[config.mk]
export PLATFORM = asap7
export DESIGN_NAME = tti_rx_desc_packer
export DESIGN_NICKNAME = d
export VERILOG_FILES = /design/src/rtl/tti_rx_desc_packer.sv
export SDC_FILE = /design/constraint.sdc
export NUM_CORES = 1
export LEC_CHECK = 0
export BUFFER_PORTS_ARGS = -buffer_cell BUFx2_ASAP7_75t_R
export CAP_MARGIN = 0
export CORE_ASPECT_RATIO = 1.75
export CORE_MARGIN = 1.2
export CORE_UTILIZATION = 55
export CORNER = TC
export DETAILED_ROUTE_END_ITERATION = 8
export PLACE_DENSITY = 0.88
export SLEW_MARGIN = 20
export SYNTH_ARGS = -nofsm -noshare
export SYNTH_HDL_FRONTEND = slang
export SYNTH_SLANG_ARGS = --single-unit
export TNS_END_PERCENT = 100
[constraint.sdc]
# times in ps, capacitances in fF
create_clock -name clk_i -period 450 [get_ports clk_i]
set_input_delay 67.5 -clock clk_i [delete_from_list [all_inputs] [get_ports clk_i]]
set_output_delay 67.5 -clock clk_i [all_outputs]
set_load 10 [all_outputs]
[src/rtl/tti_rx_desc_packer.sv]
// TTI RX back end: packs received private-write bytes little-endian into RX data
// words and emits one RX descriptor per transfer once all of its words are written.
module tti_rx_desc_packer #(
  parameter int unsigned TtiRxDataWidth     = 32,
  parameter int unsigned TtiRxDescDataWidth = 32
) (
  input  logic                          clk_i,
  input  logic                          rst_ni,
  input  logic                          enable_i,
  input  logic                          transfer_start_i,
  input  logic                          transfer_stop_i,
  input  logic [7:0]                    bus_addr_i,
  input  logic                          bus_addr_valid_i,
  input  logic                          rx_byte_valid_i,
  input  logic [7:0]                    rx_byte_i,
  output logic                          rx_byte_ready_o,
  output logic                          rx_queue_wvalid_o,
  input  logic                          rx_queue_wready_i,
  output logic [TtiRxDataWidth-1:0]     rx_queue_wdata_o,
  output logic                          rx_desc_queue_wvalid_o,
  input  logic                          rx_desc_queue_wready_i,
  output logic [TtiRxDescDataWidth-1:0] rx_desc_queue_wdata_o,
  output logic                          err_len_ovf_o,
  output logic                          busy_o
);

  localparam int unsigned NumLanes = TtiRxDataWidth / 8;
  localparam int unsigned LaneW    = (NumLanes > 1) ? $clog2(NumLanes) : 1;
  localparam logic [LaneW-1:0] LastLane = LaneW'(NumLanes - 1);

  typedef enum logic [2:0] {
    S_IDLE,
    S_ADDR,
    S_COLLECT,
    S_DRAIN,
    S_DESC
  } state_e;

  state_e                    state_q, state_d;
  logic [6:0]                addr_q, addr_d;
  logic [15:0]               cnt_q, cnt_d;
  logic [LaneW-1:0]          lane_q, lane_d;
  logic                      err_q, err_d;
  logic                      ovf_q, ovf_d;
  logic                      rstart_q, rstart_d;
  logic                      wvalid_q, wvalid_d;
  logic [TtiRxDataWidth-1:0] wdata_q, wdata_d;

  logic byte_acc;
  logic end_evt;

  assign rx_byte_ready_o = ((state_q == S_COLLECT) && !wvalid_q) ||
                           (state_q == S_IDLE) || (state_q == S_ADDR);
  assign byte_acc = rx_byte_valid_i && rx_byte_ready_o;
  assign end_evt  = transfer_start_i || transfer_stop_i;

  always_comb begin
    state_d  = state_q;
    addr_d   = addr_q;
    cnt_d    = cnt_q;
    lane_d   = lane_q;
    err_d    = err_q;
    ovf_d    = 1'b0;
    rstart_d = rstart_q;
    wvalid_d = wvalid_q;
    wdata_d  = wdata_q;

    // A consumed word clears the buffer so unused lanes of the next partial word read zero.
    if (wvalid_q && rx_queue_wready_i) begin
      wvalid_d = 1'b0;
      wdata_d  = '0;
    end

    unique case (state_q)
      S_IDLE: begin
        if (enable_i && transfer_start_i) begin
          state_d = S_ADDR;
        end
      end

      S_ADDR: begin
        if (!enable_i || transfer_stop_i) begin
          state_d = S_IDLE;
        end else if (bus_addr_valid_i) begin
          if (bus_addr_i[0]) begin
            state_d = S_IDLE;
          end else begin
            addr_d  = bus_addr_i[7:1];
            cnt_d   = '0;
            lane_d  = '0;
            err_d   = 1'b0;
            wdata_d = '0;
            state_d = S_COLLECT;
          end
        end
      end

      S_COLLECT: begin
        if (!enable_i) begin
          // A pending word must still be handshaken before abandoning the transfer.
          if (!wvalid_q) begin
            lane_d  = '0;
            wdata_d = '0;
            state_d = S_IDLE;
          end
        end else begin
          if (byte_acc) begin
            if (cnt_q == 16'hFFFF) begin
              err_d = 1'b1;
              ovf_d = !err_q;
            end else begin
              for (int unsigned l = 0; l < NumLanes; l++) begin
                if (lane_q == LaneW'(l)) begin
                  wdata_d[l*8 +: 8] = rx_byte_i;
                end
              end
              cnt_d = cnt_q + 16'd1;
              if (lane_q == LastLane) begin
                wvalid_d = 1'b1;
                lane_d   = '0;
              end else begin
                lane_d = lane_q + LaneW'(1);
              end
            end
          end
          // End event is processed after the same-cycle byte so a partial word is flushed.
          if (end_evt) begin
            if (lane_d != '0) begin
              wvalid_d = 1'b1;
              lane_d   = '0;
            end
            rstart_d = transfer_start_i && !transfer_stop_i;
            state_d  = S_DRAIN;
          end
        end
      end

      S_DRAIN: begin
        if (!wvalid_q) begin
          state_d = S_DESC;
        end
      end

      S_DESC: begin
        if (rx_desc_queue_wready_i) begin
          state_d = rstart_q ? S_ADDR : S_IDLE;
        end
      end

      default: begin
        state_d = S_IDLE;
      end
    endcase
  end

  always_ff @(posedge clk_i) begin
    if (!rst_ni) begin
      state_q  <= S_IDLE;
      addr_q   <= '0;
      cnt_q    <= '0;
      lane_q   <= '0;
      err_q    <= 1'b0;
      ovf_q    <= 1'b0;
      rstart_q <= 1'b0;
      wvalid_q <= 1'b0;
      wdata_q  <= '0;
    end else begin
      state_q  <= state_d;
      addr_q   <= addr_d;
      cnt_q    <= cnt_d;
      lane_q   <= lane_d;
      err_q    <= err_d;
      ovf_q    <= ovf_d;
      rstart_q <= rstart_d;
      wvalid_q <= wvalid_d;
      wdata_q  <= wdata_d;
    end
  end

  assign rx_queue_wvalid_o      = wvalid_q;
  assign rx_queue_wdata_o       = wdata_q;
  assign rx_desc_queue_wvalid_o = (state_q == S_DESC);
  assign rx_desc_queue_wdata_o  = {err_q, 8'h00, addr_q, cnt_q};
  assign err_len_ovf_o          = ovf_q;
  assign busy_o                 = (state_q != S_IDLE);

endmodule

Word level (Yosys, flattened, before mapping)
Index checks and enable logic that the tools add are counted.

Output and inout bits: 69. RAM bits: 0. Input port bits: 25. Word-level logic and storage cells: 118. ROM bits: 0. Register bits after elaboration: 64. Memories: 0. Bits in latches: 0.

Add/sub/neg operators: 2. Multiplexer cells: 59. Reduce and logical (&&, ||, !) cells: 25. $lt $le $gt $ge: 0. Equality and inequality tests: 21. Multiply operators: 0. Bitwise gates (word level): 2. Shifts and indexed selects: 0. Div/mod/pow operators: 0.

Operators by type and width (count): $mux 32 (8); $mux 16 (6); $pmux 32 s2 (1); $mux 8 (4); $pmux 16 s2 (1); $mux 2 (13); $mux 3 (8); $add 16x1->16 const B (1); $eq 16x16->1 const B (1); $mux 1 (15); $pmux 3 s5 (1); $ne 2x2->1 const B (7); $reduce_and 7->1 (2); $reduce_and 5->1 (2); $eq 3x2->1 const B (2); $ne 2x1->1 const B (3); $ne 3x3->1 const B (2); $reduce_and 6->1 (1); $logic_and 1x1->1 (5); $eq 2x2->1 const B (2); $logic_not 1->1 (4); $logic_or 1x1->1 (4); $pmux 2 s2 (1); $reduce_and 4->1 (1); 12 further kinds (14).

Depth between registers and ports, before layout
Gate-level depths: netlist (run 1).

Depth in word-level cells: 13. Depth in mapped cells: 9. Gate-level depth less buffers: 6.

Least setup slack after synthesis (run 1)
No wires, ideal clock.

Kind: reg2reg. Start: reg cnt_q[0]. End: reg wdata_q[0] (netlist: rx_queue_wdata_o[0]). Arrival time: 316.6 ps. Stages on the path, launching flop included: 10. Path buffers: 3. Clock period less this slack: 333.7 ps. Setup time: 17.1 ps. Slack: 116.3 ps. Data required time: 432.9 ps. Path through: DFFHQNx1 > OR4x1 > BUFx6f > OR4x1 > BUFx6f > OA211x2 > BUFx6f > OAI21x1 > AO32x1 > AND2x2.

Cells in the longest elaborated chain, start to end: 5.

Ends and longest elaborated chain: start, declared (RTL line 41) `logic [15:0] cnt_q, cnt_d;`; start signal, assigned (RTL line 170) `cnt_q <= cnt_d;`; $eq 16x16->1 (RTL line 108) `if (cnt_q == 16'hFFFF) begin`; $mux 32 (RTL line 108); $mux 32 (RTL line 107) `if (byte_acc) begin`; $mux 32 (RTL line 99) `if (!enable_i) begin`; $pmux 32 s2 (RTL line 74) `unique case (state_q)`; end signal, assigned (RTL line 176) `wdata_q <= wdata_d;`; end, declared (RTL line 47) `logic [TtiRxDataWidth-1:0] wdata_q, wdata_d;`.

Every way passes these cells. A chain may end at the register's enable or synchronous reset.

Worst setup path after layout (run 1)
Ends and elaborated chain as after synthesis.

==> results of run 1 <==
==> cells in the final DEF (no fill, tap or decap), types with 2 or more instances in the layout <==
cell type,netlist,routed
BUFx2_ASAP7_75t_R,25,87
INVx1_ASAP7_75t_R,76,76
DFFHQNx1_ASAP7_75t_R,64,64
AND2x2_ASAP7_75t_R,38,38
AO21x1_ASAP7_75t_R,36,36
AND3x1_ASAP7_75t_R,30,30
OA21x2_ASAP7_75t_R,21,21
AO32x1_ASAP7_75t_R,19,19
OA211x2_ASAP7_75t_R,17,17
OAI21x1_ASAP7_75t_R,11,11
NAND2x1_ASAP7_75t_R,10,10
OR3x1_ASAP7_75t_R,9,9
AND4x1_ASAP7_75t_R,9,9
BUFx4_ASAP7_75t_R,0,9
TIELOx1_ASAP7_75t_R,1,8
OR4x1_ASAP7_75t_R,7,7
XNOR2x2_ASAP7_75t_R,7,7
NOR2x1_ASAP7_75t_R,6,6
AOI21x1_ASAP7_75t_R,4,4
AO22x1_ASAP7_75t_R,3,3
OR2x2_ASAP7_75t_R,2,2
AND5x1_ASAP7_75t_R,2,2
AO221x1_ASAP7_75t_R,2,2
OR4x2_ASAP7_75t_R,2,2
BUFx10_ASAP7_75t_R,0,2
BUFx4f_ASAP7_75t_R,0,2
==> where the power goes <==
group,total [mW],internal [mW],switching [mW]
Clock,0.127,0.0676,0.0593
Sequential,0.191,0.181,0.0107
Combinational,0.170,0.0628,0.107
==> cell families (layout without fill, tap and decap cells) <==
group | count (synthesis) | after routing | synth area share
AOI/OAI and AO/OA | 114 | 114 | 0.245
xor gates and xnor gates | 7 | 7 | 0.0228
buffers and inverters | 107 | 178 | 0.120
DFF | 64 | 64 | 0.379
other | 1 | 8 | 0.000888
and+or+nand+nor | 123 | 123 | 0.233
==> layer usage <==
layer | track usage | wire length (microns) | part of all wire | vias to the layer above
M1 | - | - | - | 1550
M2 | 0.171 | 346 | 0.31 | 2085
M3 | 0.217 | 604 | 0.54 | 265
M4 | 0.0353 | 100 | 0.089 | 64
M5 | 0.0454 | 66 | 0.059 | 0
M6 | 0 | 0 | 0 | 0
M7 | 0 | 0 | 0 | -
==> sequential cells by signal (all words and copies together) (netlist names), 2 cells and up <==
name and flops:
state_q 3, rx_queue_wdata_o 32, lane_q 2, cnt_q 16
addr_q 7
==> per-stage QoR <==
step	cell area, sq um	std cells	worst slack [ps]	hold slack, ps
global placement	55.9	568	81.5	56.0
CTS	57.7	584	74.5	30.5
finish	57.7	584	68.8	31.7
detailed placement	55.9	568	72.8	55.6
floorplan	49.6	423	116	53.3
global route	57.7	584	57.8	29.0
==> area by class of cell <==
type | count | share of cell area
Timing Repair Buffer | 86 | 0.109
Multi-Input combinational cell | 244 | 0.427
Tap cell | 90 | 0.0455
Clock buffer | 15 | 0.0296
Tie cell | 8 | 0.00607
Clock inverter | 1 | 0.00126
Sequential cell | 64 | 0.324
Inverter | 76 | 0.0576
==> path summary, 6_finish.rpt <==
path                          endpoint  cells past startpoint  slack, ps
setup / recovery   rx_queue_wdata_o[0]                      6         69
hold / removal    rx_queue_wdata_o[24]                      2         32
setup reg to reg   rx_queue_wdata_o[0]                      6         69
hold reg to reg          err_len_ovf_o                      1         54
==> flow_summary.html, run 1 <==
<table>
<tr><th>Metric</th><th>Value</th></tr>
<tr><th colspan="2">Synthesis</th></tr>
<tr><td>Ys Warns</td><td>1</td></tr>
<tr><td>Library cell occupying the most area in the post-synthesis netlist</td><td>DFFHQNx1_ASAP7_75t_R</td></tr>
<tr><td>Proportion of netlist area held by the largest area contributor</td><td>0.379</td></tr>
<tr><td>Total of flip-flops plus latches after synthesis</td><td>64</td></tr>
<tr><td>Synth top cells by count</td><td>INVx1_ASAP7_75t_R (76), DFFHQNx1_ASAP7_75t_R (64), AND2x2_ASAP7_75t_R (38)</td></tr>
<tr><td>Distinct cell type count of the synthesized netlist</td><td>34</td></tr>
<tr><td>Cell types with the largest area share after synthesis</td><td>DFFHQNx1_ASAP7_75t_R (38%), AND2x2_ASAP7_75t_R (6.7%), INVx1_ASAP7_75t_R (6.7%)</td></tr>
<tr><td>Dominant cell by count in the synthesized netlist</td><td>INVx1_ASAP7_75t_R</td></tr>
<tr><td>Share of flip-flops with an asynchronous set or reset</td><td>0</td></tr>
<tr><td>Number of instances in the synthesized netlist</td><td>416</td></tr>
<tr><td>Post-Synthesis Mean Instance Area</td><td>0.118 sq um</td></tr>
<tr><td>Predominant post-synthesis flop cell</td><td>DFFHQNx1_ASAP7_75t_R</td></tr>
<tr><td>Sequential area share after synthesis</td><td>0.379</td></tr>
<tr><td>Area of the mapped netlist</td><td>49.3 sq um</td></tr>
<tr><th colspan="2">Worst setup path</th></tr>
<tr><td>Critical path peak fanout</td><td>11</td></tr>
<tr><td>Kind of cell with the highest combined delay on the critical path</td><td>simple AND/OR/NAND/NOR gates</td></tr>
<tr><td>Launch point of the worst reg-to-reg path</td><td>cnt_q[0]</td></tr>
<tr><td>Required time at the worst-slack endpoint</td><td>500 ps</td></tr>
<tr><td>Kind of end point of the critical path</td><td>flop</td></tr>
<tr><td>Series of cell instances along the critical path</td><td>OR4x1 -&gt; OR4x1 -&gt; OA211x2 -&gt; OAI21x1 -&gt; AO32x1 -&gt; AND2x2</td></tr>
<tr><td>Critical path origin</td><td>cnt_q[0]</td></tr>
<tr><td>Critical path buffers and inverters</td><td>0</td></tr>
<tr><td>Largest incremental delay on the critical path</td><td>81 ps</td></tr>
<tr><td>Critical path arrival</td><td>between 400 and 500 ps</td></tr>
<tr><td>Critical Path Most Common Cell</td><td>OR4x1_ASAP7_75t_R</td></tr>
<tr><td>Setup Crit Path Kind</td><td>flop to flop</td></tr>
<tr><td>Critical Path Source Type</td><td>flop</td></tr>
<tr><td>Library cell contributing the largest single delay on the critical path</td><td>OR4x1_ASAP7_75t_R</td></tr>
<tr><th colspan="2">Power</th></tr>
<tr><td>Worst VDD drop</td><td>2.67 mV</td></tr>
<tr><td>Ratio of total power to cell area</td><td>8470 nW/um^2</td></tr>
<tr><td>Power, Total</td><td>between 0.4 and 0.5 mW</td></tr>
<tr><td>Total leakage power</td><td>56.8 nW</td></tr>
<tr><th colspan="2">Final layout</th></tr>
<tr><td>Reg area</td><td>18.7 sq um</td></tr>
<tr><td>Final-layout fill cell count</td><td>478</td></tr>
<tr><td>End-of-flow core utilization</td><td>0.671</td></tr>
<tr><td>Multi-input gate area in the final layout</td><td>24.7 sq um</td></tr>
<tr><td>Fraction of final layout cells sized beyond drive strength 1</td><td>0.393</td></tr>
<tr><td>Layout overhead on the synthesized area</td><td>17.1%</td></tr>
<tr><td>Total inserted antenna cells</td><td>0</td></tr>
<tr><td>Fin nets</td><td>514</td></tr>
<tr><th colspan="2">Global route</th></tr>
<tr><td>Grt ovf</td><td>0</td></tr>
<tr><td>First-pass GRT wire length</td><td>1770 microns</td></tr>
<tr><td>Vias in the first global route</td><td>just under 4000</td></tr>
<tr><td>All-Layer GR Usage</td><td>0.0973</td></tr>
<tr><td>Maximum number of pins on one net before global-route repair</td><td>44</td></tr>
<tr><th colspan="2">Die</th></tr>
<tr><td>Core ar.</td><td>between 80 and 90 sq um</td></tr>
<tr><td>Overall die width</td><td>9.55 microns</td></tr>
<tr><td>DIE AREA</td><td>143 sq um</td></tr>
<tr><td>Die height</td><td>around 15 microns</td></tr>
<tr><td>Num rows</td><td>45</td></tr>
<tr><td>Number of top-level pins</td><td>94</td></tr>
<tr><td>Initial core utilization</td><td>0.573</td></tr>
<tr><th colspan="2">Route</th></tr>
<tr><td>Total iterations of the first detailed-routing run</td><td>4</td></tr>
<tr><td>Mean routed wirelength per cell</td><td>1.91 microns</td></tr>
<tr><td>Drc violations</td><td>0</td></tr>
<tr><td>Number of vias after detailed routing</td><td>3964</td></tr>
<tr><td>Post-Route WL</td><td>1120 microns</td></tr>
<tr><td>Post-route antenna net violation count</td><td>0</td></tr>
<tr><td>Iteration-0 DRC Markers</td><td>103</td></tr>
<tr><td>Post-detailed-route via-to-cell ratio</td><td>6.79</td></tr>
<tr><th colspan="2">Place</th></tr>
<tr><td>Half-perimeter wire length after detailed placement</td><td>872 microns</td></tr>
<tr><td>Routability-driven placement congestion ratio</td><td>0.555</td></tr>
<tr><td>IO buf count</td><td>85</td></tr>
<tr><th colspan="2">Job</th></tr>
<tr><td>Max-cap viol count</td><td>0</td></tr>
<tr><th colspan="2">Clock network</th></tr>
<tr><td>Sinks on Clock Net</td><td>64</td></tr>
<tr><td>Hold bufs inserted after CTS</td><td>0</td></tr>
<tr><td>Clock root buffer</td><td>BUFx4_ASAP7_75t_R</td></tr>
<tr><td>Clock network latency to the later pin of the worst-skew pair</td><td>approximately 62 ps</td></tr>
<tr><td>Postcts setup bufs</td><td>0</td></tr>
<tr><td>CTS HTree Levels</td><td>3</td></tr>
<tr><td>CTS tree</td><td>done</td></tr>
<tr><td>Maximum buffer depth of the clock tree</td><td>2</td></tr>
<tr><td>Clock-pin slew on the worst setup and hold paths</td><td>22 ps</td></tr>
<tr><td>Number of buffers added by the clock tree synthesis step</td><td>9</td></tr>
<tr><td>Post_cts resized</td><td>0</td></tr>
<tr><th colspan="2">Hold path</th></tr>
<tr><td>Source of the worst hold timing path</td><td>rx_byte_i[0]</td></tr>
<tr><td>Class of the tightest hold or removal check</td><td>input pin to flop</td></tr>
<tr><th colspan="2">Status</th></tr>
<tr><td>Status</td><td>complete, no violations</td></tr>
<tr><th colspan="2">STA</th></tr>
<tr><td>Skew final</td><td>3.24 ps</td></tr>
<tr><td>Transition at the pin with the smallest max-transition slack</td><td>144 ps</td></tr>
<tr><td>Minimum period implied by the final worst setup slack</td><td>about 380 ps</td></tr>
<tr><td>Final setup viols</td><td>0</td></tr>
<tr><td>Peak clock frequency supported by timing</td><td>2620 MHz</td></tr>
<tr><td>Final Max Tran Viols</td><td>0</td></tr>
<tr><td>Setup TNS Final</td><td>0 ps</td></tr>
<tr><td>Final-report hold violation count</td><td>0</td></tr>
<tr><td>Max-slew headroom at the worst pin</td><td>0.549</td></tr>
<tr><td>Post-route fraction of the period consumed by the critical path</td><td>0.847</td></tr>
<tr><td>RSZ-0062 raised after global routing</td><td>no</td></tr>
</table>
No activity file was read; power rests on OpenSTA's default activity.
==> run 2, diff against run 1 <==
- CORE_UTILIZATION: 55 -> 49
- PLACE_DENSITY: 0.88 -> 0.84
- clock period: 450 -> 313 ps (I/O delays scaled with it)
==> flow_summary.html, run 2 (synthesis results as in run 1) <==
<table>
<tr><th>Metric</th><th>Value</th></tr>
<tr><th colspan="2">Worst setup path</th></tr>
<tr><td>Setup Crit Path Kind</td><td>flop to flop</td></tr>
<tr><td>Largest incremental delay on the critical path</td><td>57 ps</td></tr>
<tr><td>Critical path arrival</td><td>354 ps</td></tr>
<tr><td>Required time at the worst-slack endpoint</td><td>363 ps</td></tr>
<tr><td>Kind of end point of the critical path</td><td>flop</td></tr>
<tr><td>Critical Path Most Common Cell</td><td>OR4x1_ASAP7_75t_R</td></tr>
<tr><td>Critical Path Source Type</td><td>flop</td></tr>
<tr><td>Series of cell instances along the critical path</td><td>OR4x1 -&gt; OR4x1 -&gt; BUFx6f -&gt; OR3x2 -&gt; NAND2x2 -&gt; OR3x1 -&gt; AND3x1</td></tr>
<tr><td>Worst reg2reg path depth</td><td>7</td></tr>
<tr><td>Critical path buffers and inverters</td><td>1</td></tr>
<tr><td>Library cell contributing the largest single delay on the critical path</td><td>DFFHQNx1_ASAP7_75t_R</td></tr>
<tr><td>Worst Setup EP</td><td>cnt_q[4]</td></tr>
<tr><td>Number of stages on the worst setup path</td><td>7</td></tr>
<tr><td>Launch point of the worst reg-to-reg path</td><td>cnt_q[2]</td></tr>
<tr><td>Worst reg2reg setup slack</td><td>~9 ps</td></tr>
<tr><td>Critical path peak fanout</td><td>11</td></tr>
<tr><td>Critical path origin</td><td>cnt_q[2]</td></tr>
<tr><td>Worst reg2reg path endpoint</td><td>cnt_q[4]</td></tr>
<tr><td>Kind of cell with the highest combined delay on the critical path</td><td>simple AND/OR/NAND/NOR gates</td></tr>
<tr><th colspan="2">Clock network</th></tr>
<tr><td>Post_cts resized</td><td>0</td></tr>
<tr><td>Clock root buffer</td><td>BUFx4_ASAP7_75t_R</td></tr>
<tr><td>Hold bufs inserted after CTS</td><td>0</td></tr>
<tr><td>Number of buffers added by the clock tree synthesis step</td><td>9</td></tr>
<tr><td>Sinks on Clock Net</td><td>64</td></tr>
<tr><td>CTS HTree Levels</td><td>3</td></tr>
<tr><td>Clock-pin slew on the worst setup and hold paths</td><td>~22 ps</td></tr>
<tr><td>Maximum buffer depth of the clock tree</td><td>2</td></tr>
<tr><td>Clock network latency to the later pin of the worst-skew pair</td><td>63 ps</td></tr>
<tr><td>Postcts setup bufs</td><td>0</td></tr>
<tr><td>CTS tree</td><td>done</td></tr>
<tr><th colspan="2">Place</th></tr>
<tr><td>Dpl ws</td><td>10.2 ps</td></tr>
<tr><td>Half-perimeter wire length after detailed placement</td><td>902 microns</td></tr>
<tr><td>IO buf count</td><td>85</td></tr>
<tr><td>Number of cells in the design after placement</td><td>601</td></tr>
<tr><td>Routability-driven placement congestion ratio</td><td>roughly 0.56</td></tr>
<tr><th colspan="2">Route</th></tr>
<tr><td>Total length of routed M3 wires</td><td>624 microns</td></tr>
<tr><td>Drc violations</td><td>0</td></tr>
<tr><td>Length of routed M4 wiring</td><td>roughly 110 microns</td></tr>
<tr><td>Post-route M2 wirelength</td><td>356 microns</td></tr>
<tr><td>Post-Route WL</td><td>1140 microns</td></tr>
<tr><td>Post-route antenna net violation count</td><td>0</td></tr>
<tr><td>Iteration-0 DRC Markers</td><td>110</td></tr>
<tr><td>Mean routed wirelength per cell</td><td>~1.9 microns</td></tr>
<tr><td>Post-detailed-route via-to-cell ratio</td><td>6.61</td></tr>
<tr><td>Number of vias after detailed routing</td><td>4076</td></tr>
<tr><td>Total iterations of the first detailed-routing run</td><td>4</td></tr>
<tr><th colspan="2">Power</th></tr>
<tr><td>Ratio of total power to cell area</td><td>12900 nW/um^2</td></tr>
<tr><td>Power, Total</td><td>0.788 mW</td></tr>
<tr><td>Worst VDD drop</td><td>about 4.2 mV</td></tr>
<tr><td>Total leakage power</td><td>63.3 nW</td></tr>
<tr><th colspan="2">Job</th></tr>
<tr><td>Max-cap viol count</td><td>0</td></tr>
<tr><th colspan="2">STA</th></tr>
<tr><td>RSZ-0062 raised after global routing</td><td>no</td></tr>
<tr><td>Minimum setup slack in the final design</td><td>9.00 ps</td></tr>
<tr><td>Peak clock frequency supported by timing</td><td>3290 MHz</td></tr>
<tr><td>Final-report hold violation count</td><td>0</td></tr>
<tr><td>Transition at the pin with the smallest max-transition slack</td><td>79.8 ps</td></tr>
<tr><td>Skew final</td><td>roughly 4.4 ps</td></tr>
<tr><td>Final setup viols</td><td>0</td></tr>
<tr><td>Max-slew headroom at the worst pin</td><td>0.751</td></tr>
<tr><td>Final Max Tran Viols</td><td>0</td></tr>
<tr><td>Setup TNS Final</td><td>0 ps</td></tr>
<tr><td>Minimum period implied by the final worst setup slack</td><td>304 ps</td></tr>
<tr><td>Post-route fraction of the period consumed by the critical path</td><td>0.971</td></tr>
<tr><th colspan="2">Final layout</th></tr>
<tr><td>Most common cell after layout, fill and taps aside</td><td>BUFx2_ASAP7_75t_R</td></tr>
<tr><td>Flip-flop count of the largest register, all copies and words added</td><td>32</td></tr>
<tr><td>Fraction of final layout cells sized beyond drive strength 1</td><td>0.430</td></tr>
<tr><td>End-of-flow core utilization</td><td>0.628</td></tr>
<tr><td>Layout overhead on the synthesized area</td><td>24.0%</td></tr>
<tr><td>Total inserted antenna cells</td><td>0</td></tr>
<tr><td>Cell Count, Final, Fillers Out</td><td>slightly above 600</td></tr>
<tr><td>Fin nets</td><td>between 500 and 600</td></tr>
<tr><td>Commonest cells after routing, fill and taps aside</td><td>BUFx2_ASAP7_75t_R (85), INVx1_ASAP7_75t_R (74), DFFHQNx1_ASAP7_75t_R (64)</td></tr>
<tr><th colspan="2">Hold path</th></tr>
<tr><td>Class of the tightest hold or removal check</td><td>input pin to flop</td></tr>
<tr><td>Hold path depth</td><td>2</td></tr>
<tr><th colspan="2">Global route</th></tr>
<tr><td>Vias in the first global route</td><td>roughly 3900</td></tr>
<tr><td>All-Layer GR Usage</td><td>0.0906</td></tr>
<tr><td>First-pass GRT wire length</td><td>1820 microns</td></tr>
<tr><td>Maximum number of pins on one net before global-route repair</td><td>34</td></tr>
<tr><td>Grt ovf</td><td>0</td></tr>
<tr><th colspan="2">Die</th></tr>
<tr><td>Num rows</td><td>48</td></tr>
<tr><td>Overall die width</td><td>9.98 microns</td></tr>
<tr><td>Number of top-level pins</td><td>94</td></tr>
<tr><td>Core ar.</td><td>97.3 sq um</td></tr>
<tr><td>DIE AREA</td><td>around 160 sq um</td></tr>
<tr><td>Initial core utilization</td><td>0.506</td></tr>
<tr><td>Die height</td><td>15.7 microns</td></tr>
<tr><th colspan="2">Status</th></tr>
<tr><td>Status</td><td>complete, no violations</td></tr>
</table>
==> run 2: cell count changes in the layout (fill, tap and decap cells not counted), sizes merged <==
cell / before / now
BUF: 101 / 128
==> run 2: how the worst min path moves through the flow <==
| stage | to | startpoint | slack (ps) |
|---|---|---|---|
| 6_report | rx_queue_wdata_o[26] | rx_byte_i[2] | 10 |
| 5_1_grt | rx_queue_wdata_o[24] | rx_byte_i[0] | 7 |
| 4_1_cts | rx_queue_wdata_o[26] | rx_byte_i[2] | 9 |
| 3_5_place_dp | err_len_ovf_o | err_q | 56 |
| 3_3_place_gp | err_len_ovf_o | err_q | 55 |
| 2_1_floorplan | err_len_ovf_o | err_q | 53 |
==> run 2: power breakdown <==
group	switching [mW]	internal (mW)
logic	0.165	0.108
clock network	0.0919	0.154
registers	0.00979	0.259
total	0.267	0.521
==> run 2: area by class of cell <==
type | instances | area [sq um]
clock buffer | 15 | 2.43
clock inverter | 1 | 0.0729
fill | 537 | 36.2
inverter | 76 | 3.35
multi-input combinational | 244 | 24.7
sequential | 64 | 18.7
tap | 96 | 2.80
tie | 8 | 0.350
timing repair buffer | 113 | 8.76
==> run 2: worst reg2reg max path, stage by stage, from the launching register on <==
cell and delay [ps]:
DFFHQNx1_ASAP7_75t_R 57, OR4x1_ASAP7_75t_R 44, OR4x1_ASAP7_75t_R 39, BUFx6f_ASAP7_75t_R 25
OR3x2_ASAP7_75t_R 48, NAND2x2_ASAP7_75t_R 29, OR3x1_ASAP7_75t_R 24, AND3x1_ASAP7_75t_R 24
==> run 2: routing by layer <==
layer  vias up  part of all wire  GRT usage
M1        1604                 -          -
M2        2105              0.31      0.163
M3         301              0.55      0.206
M4          64             0.092     0.0258
M5           2             0.048     0.0411
M6           0            0.0017          0
M7           -                 0          0
==> run 2: through the flow <==
stage                     instance area [sq um]  hold WS (ps)
after floorplan                            49.6          53.3
after global placement                     58.6          55.0
after detailed placement                   58.6          56.4
after CTS                                  61.1          8.86
after global routing                       61.1          6.90
final                                      61.1          10.0
==> run 3, diff against run 2 <==
- ABC_AREA: not set -> 1
- CORE_UTILIZATION: 49 -> 51
- MAX_ROUTING_LAYER: not set -> M5
- PLACE_DENSITY: 0.84 -> 0.85
- SLEW_MARGIN: 20 -> 15
==> flow_summary.html, run 3 <==
<table>
<tr><th>Metric</th><th>Value</th></tr>
<tr><th colspan="2">Job</th></tr>
<tr><td>Max-cap viol count</td><td>0</td></tr>
<tr><th colspan="2">Synthesis</th></tr>
<tr><td>Distinct cell type count of the synthesized netlist</td><td>32</td></tr>
<tr><td>Total of flip-flops plus latches after synthesis</td><td>64</td></tr>
<tr><td>Proportion of netlist area held by the largest area contributor</td><td>0.307</td></tr>
<tr><td>Predominant post-synthesis flop cell</td><td>DFFHQNx1_ASAP7_75t_R</td></tr>
<tr><td>Cell types with the largest area share after synthesis</td><td>DFFHQNx1_ASAP7_75t_R (31%), AOI21x1_ASAP7_75t_R (12%), NAND2x1_ASAP7_75t_R (7.6%)</td></tr>
<tr><td>Sequential area share after synthesis</td><td>0.307</td></tr>
<tr><td>Share of flip-flops with an asynchronous set or reset</td><td>0</td></tr>
<tr><td>Post-Synthesis Mean Instance Area</td><td>0.117 sq um</td></tr>
<tr><td>Library cell occupying the most area in the post-synthesis netlist</td><td>DFFHQNx1_ASAP7_75t_R</td></tr>
<tr><td>Number of instances in the synthesized netlist</td><td>519</td></tr>
<tr><td>Synth top cells by count</td><td>INVx1_ASAP7_75t_R (103), DFFHQNx1_ASAP7_75t_R (64), AOI21x1_ASAP7_75t_R (62)</td></tr>
<tr><td>Ys Warns</td><td>1</td></tr>
<tr><td>Area of the mapped netlist</td><td>around 61 sq um</td></tr>
<tr><td>Dominant cell by count in the synthesized netlist</td><td>INVx1_ASAP7_75t_R</td></tr>
<tr><th colspan="2">Clock network</th></tr>
<tr><td>CTS tree</td><td>done</td></tr>
<tr><td>Clock network latency to the later pin of the worst-skew pair</td><td>64 ps</td></tr>
<tr><td>CTS HTree Levels</td><td>3</td></tr>
<tr><td>Clock-pin slew on the worst setup and hold paths</td><td>approximately 22 ps</td></tr>
<tr><td>Sinks on Clock Net</td><td>64</td></tr>
<tr><td>Number of buffers added by the clock tree synthesis step</td><td>9</td></tr>
<tr><td>Clock root buffer</td><td>BUFx4_ASAP7_75t_R</td></tr>
<tr><td>Maximum buffer depth of the clock tree</td><td>2</td></tr>
<tr><th colspan="2">Global route</th></tr>
<tr><td>Vias in the first global route</td><td>4415</td></tr>
<tr><td>All-Layer GR Usage</td><td>0.114</td></tr>
<tr><td>First-pass GRT wire length</td><td>2020 microns</td></tr>
<tr><td>Grt ovf</td><td>0</td></tr>
<tr><td>Maximum number of pins on one net before global-route repair</td><td>37</td></tr>
<tr><th colspan="2">Power</th></tr>
<tr><td>Ratio of total power to cell area</td><td>7930 nW/um^2</td></tr>
<tr><td>Worst VDD drop</td><td>2.70 mV</td></tr>
<tr><td>Total leakage power</td><td>68.5 nW</td></tr>
<tr><td>Power, Total</td><td>0.574 mW</td></tr>
<tr><th colspan="2">Worst setup path</th></tr>
<tr><td>Critical path arrival</td><td>353 ps</td></tr>
<tr><td>Setup Crit Path Kind</td><td>flop to flop</td></tr>
<tr><td>Worst reg2reg path depth</td><td>9</td></tr>
<tr><td>Kind of end point of the critical path</td><td>flop</td></tr>
<tr><td>Critical path peak fanout</td><td>9</td></tr>
<tr><td>Launch point of the worst reg-to-reg path</td><td>state_q[1]</td></tr>
<tr><td>Required time at the worst-slack endpoint</td><td>360 ps</td></tr>
<tr><td>Worst reg2reg path endpoint</td><td>rx_queue_wdata_o[3]</td></tr>
<tr><td>Critical path origin</td><td>state_q[1]</td></tr>
<tr><td>Critical Path Source Type</td><td>flop</td></tr>
<tr><td>Worst reg2reg setup slack</td><td>7 ps</td></tr>
<tr><th colspan="2">STA</th></tr>
<tr><td>Worst hold-check slack</td><td>9.43 ps</td></tr>
<tr><td>Final Max Tran Viols</td><td>0</td></tr>
<tr><td>Final-report hold violation count</td><td>0</td></tr>
<tr><td>Max-slew headroom at the worst pin</td><td>0.694</td></tr>
<tr><td>Minimum period implied by the final worst setup slack</td><td>306 ps</td></tr>
<tr><td>Final setup viols</td><td>0</td></tr>
<tr><td>Post-route fraction of the period consumed by the critical path</td><td>0.976</td></tr>
<tr><td>Skew final</td><td>5.27 ps</td></tr>
<tr><td>Minimum setup slack in the final design</td><td>7.44 ps</td></tr>
<tr><td>Peak clock frequency supported by timing</td><td>3270 MHz</td></tr>
<tr><td>Transition at the pin with the smallest max-transition slack</td><td>98.0 ps</td></tr>
<tr><td>Setup TNS Final</td><td>0 ps</td></tr>
<tr><td>RSZ-0062 raised after global routing</td><td>no</td></tr>
<tr><th colspan="2">Final layout</th></tr>
<tr><td>Summed area of non-filler cells in the final layout</td><td>72.5 sq um</td></tr>
<tr><td>End-of-flow core utilization</td><td>0.629</td></tr>
<tr><td>Layout overhead on the synthesized area</td><td>19.2%</td></tr>
<tr><td>Fin nets</td><td>between 600 and 700</td></tr>
<tr><td>Commonest cells after routing, fill and taps aside</td><td>INVx1_ASAP7_75t_R (101), BUFx2_ASAP7_75t_R (85), DFFHQNx1_ASAP7_75t_R (64)</td></tr>
<tr><td>Flip-flop count of the largest register, all copies and words added</td><td>32</td></tr>
<tr><td>Final-layout fill cell count</td><td>633</td></tr>
<tr><td>Multi-input gate area in the final layout</td><td>34.7 sq um</td></tr>
<tr><td>Cell Count, Final, Fillers Out</td><td>725</td></tr>
<tr><td>Reg area</td><td>18.7 sq um</td></tr>
<tr><td>Fraction of final layout cells sized beyond drive strength 1</td><td>0.287</td></tr>
<tr><td>Total inserted antenna cells</td><td>0</td></tr>
<tr><td>Most common cell after layout, fill and taps aside</td><td>INVx1_ASAP7_75t_R</td></tr>
<tr><th colspan="2">Hold path</th></tr>
<tr><td>Class of the tightest hold or removal check</td><td>input pin to flop</td></tr>
<tr><td>Hold-critical path endpoint</td><td>rx_queue_wdata_o[25]</td></tr>
<tr><td>Source of the worst hold timing path</td><td>rx_byte_i[1]</td></tr>
<tr><td>Hold path depth</td><td>3</td></tr>
<tr><th colspan="2">Route</th></tr>
<tr><td>Iteration-0 DRC Markers</td><td>70</td></tr>
<tr><td>Drc violations</td><td>0</td></tr>
<tr><td>Post-route antenna net violation count</td><td>0</td></tr>
<tr><td>Number of vias after detailed routing</td><td>around 4400</td></tr>
<tr><td>Post-detailed-route via-to-cell ratio</td><td>6.13</td></tr>
<tr><td>Mean routed wirelength per cell</td><td>1.77 microns</td></tr>
<tr><td>Post-Route WL</td><td>1280 microns</td></tr>
<tr><td>Total iterations of the first detailed-routing run</td><td>4</td></tr>
<tr><th colspan="2">Place</th></tr>
<tr><td>Routability-driven placement congestion ratio</td><td>~0.64</td></tr>
<tr><td>Number of cells in the design after placement</td><td>705</td></tr>
<tr><td>Half-perimeter wire length after detailed placement</td><td>between 1000 and 1500 microns</td></tr>
<tr><td>Dpl ws</td><td>1.52 ps</td></tr>
<tr><td>IO buf count</td><td>85</td></tr>
<tr><td>DP Area</td><td>69.1 sq um</td></tr>
<tr><th colspan="2">Die</th></tr>
<tr><td>Overall die width</td><td>10.7 microns</td></tr>
<tr><td>Initial core utilization</td><td>0.528</td></tr>
<tr><td>Core ar.</td><td>115 sq um</td></tr>
<tr><td>DIE AREA</td><td>179 sq um</td></tr>
<tr><td>Die height</td><td>about 17 microns</td></tr>
<tr><td>Num rows</td><td>52</td></tr>
<tr><td>Number of top-level pins</td><td>94</td></tr>
<tr><th colspan="2">Status</th></tr>
<tr><td>Status</td><td>complete, no violations</td></tr>
</table>
==> run 3: cell types whose count changed after synthesis, moves of 17 or more <==
| cell | delta |
|---|---|
| AO21x1_ASAP7_75t_R | -24 |
| OAI21x1_ASAP7_75t_R | +21 |
| AO32x1_ASAP7_75t_R | -19 |
| AND2x2_ASAP7_75t_R | -31 |
| NAND3x1_ASAP7_75t_R | +22 |
| NOR2x1_ASAP7_75t_R | +41 |
| AND3x1_ASAP7_75t_R | -19 |
| INVx1_ASAP7_75t_R | +27 |
| NAND2x1_ASAP7_75t_R | +43 |
| OA211x2_ASAP7_75t_R | -17 |
| AOI21x1_ASAP7_75t_R | +58 |
==> run 3: cells by family (layout without fill, tap and decap cells) <==
group                     count (synthesis)  in the layout  share of synthesized area
AOI/OAI and AO/OA                       129            129                      0.240
xor gates and xnor gates                  2              2                    0.00528
buffers and inverters                   135            229                      0.127
DFF                                      64             64                      0.307
other                                     1              8                   0.000719
and+or+nand+nor                         188            189                      0.321
==> run 3: worst max-delay path by stage <==
| stage | end | slack [ps] | depth (start not counted) |
|---|---|---|---|
| 2_1_floorplan | cnt_q[13] | -10 | 9 |
| 3_3_place_gp | cnt_q[8] | 7 | 10 |
| 3_5_place_dp | cnt_q[8] | 2 | 10 |
| 4_1_cts | lane_q[0] | 2 | 8 |
| 5_1_grt | rx_queue_wdata_o[6] | 2 | 9 |
| 6_report | rx_queue_wdata_o[3] | 7 | 9 |
==> run 3: cell type report <==
cell class / instances / area share
Clock buffer: 16 / 0.0376
Inverter: 109 / 0.0684
Sequential cell: 64 / 0.257
Tie cell: 8 / 0.00483
Tap cell: 104 / 0.0418
Timing Repair Buffer: 104 / 0.111
Multi-Input combinational cell: 320 / 0.479
==> run 3: timing repair <==
item                       4_1_cts  5_1_grt
pin swaps                        0        2
setup buffers                    0        3
cloned                           0        1
resized for setup                1        7
setup endpoints to repair        1       26
hold buffers                     0        0
==> run 3: power breakdown <==
group          internal, mW  switching (mW)  total [mW]
registers             0.243         0.00150       0.244
clock network         0.174          0.0940       0.268
logic                0.0185          0.0441      0.0626
total                 0.435           0.140       0.574
==> run 3: critical path, stage by stage, from the launching register on <==
cell	delay (ps)
DFFHQNx1_ASAP7_75t_R	71
INVx3_ASAP7_75t_R	20
AND3x1_ASAP7_75t_R	37
BUFx3_ASAP7_75t_R	30
AND3x4_ASAP7_75t_R	30
INVx1_ASAP7_75t_R	17
NAND2x2_ASAP7_75t_R	22
BUFx4f_ASAP7_75t_R	31
NAND2x1_ASAP7_75t_R	14
AOI21x1_ASAP7_75t_R	13
==> run 3: metal layers <==
metal | global-route usage | vias to the layer above | wire length [microns]
M1 | - | 1813 | -
M4 | 0.0196 | 80 | 82
M5 | 0.0378 | 0 | 77
M3 | 0.203 | 224 | 724
M6 | - | 0 | 0
M7 | - | - | 0
M2 | 0.160 | 2325 | 396
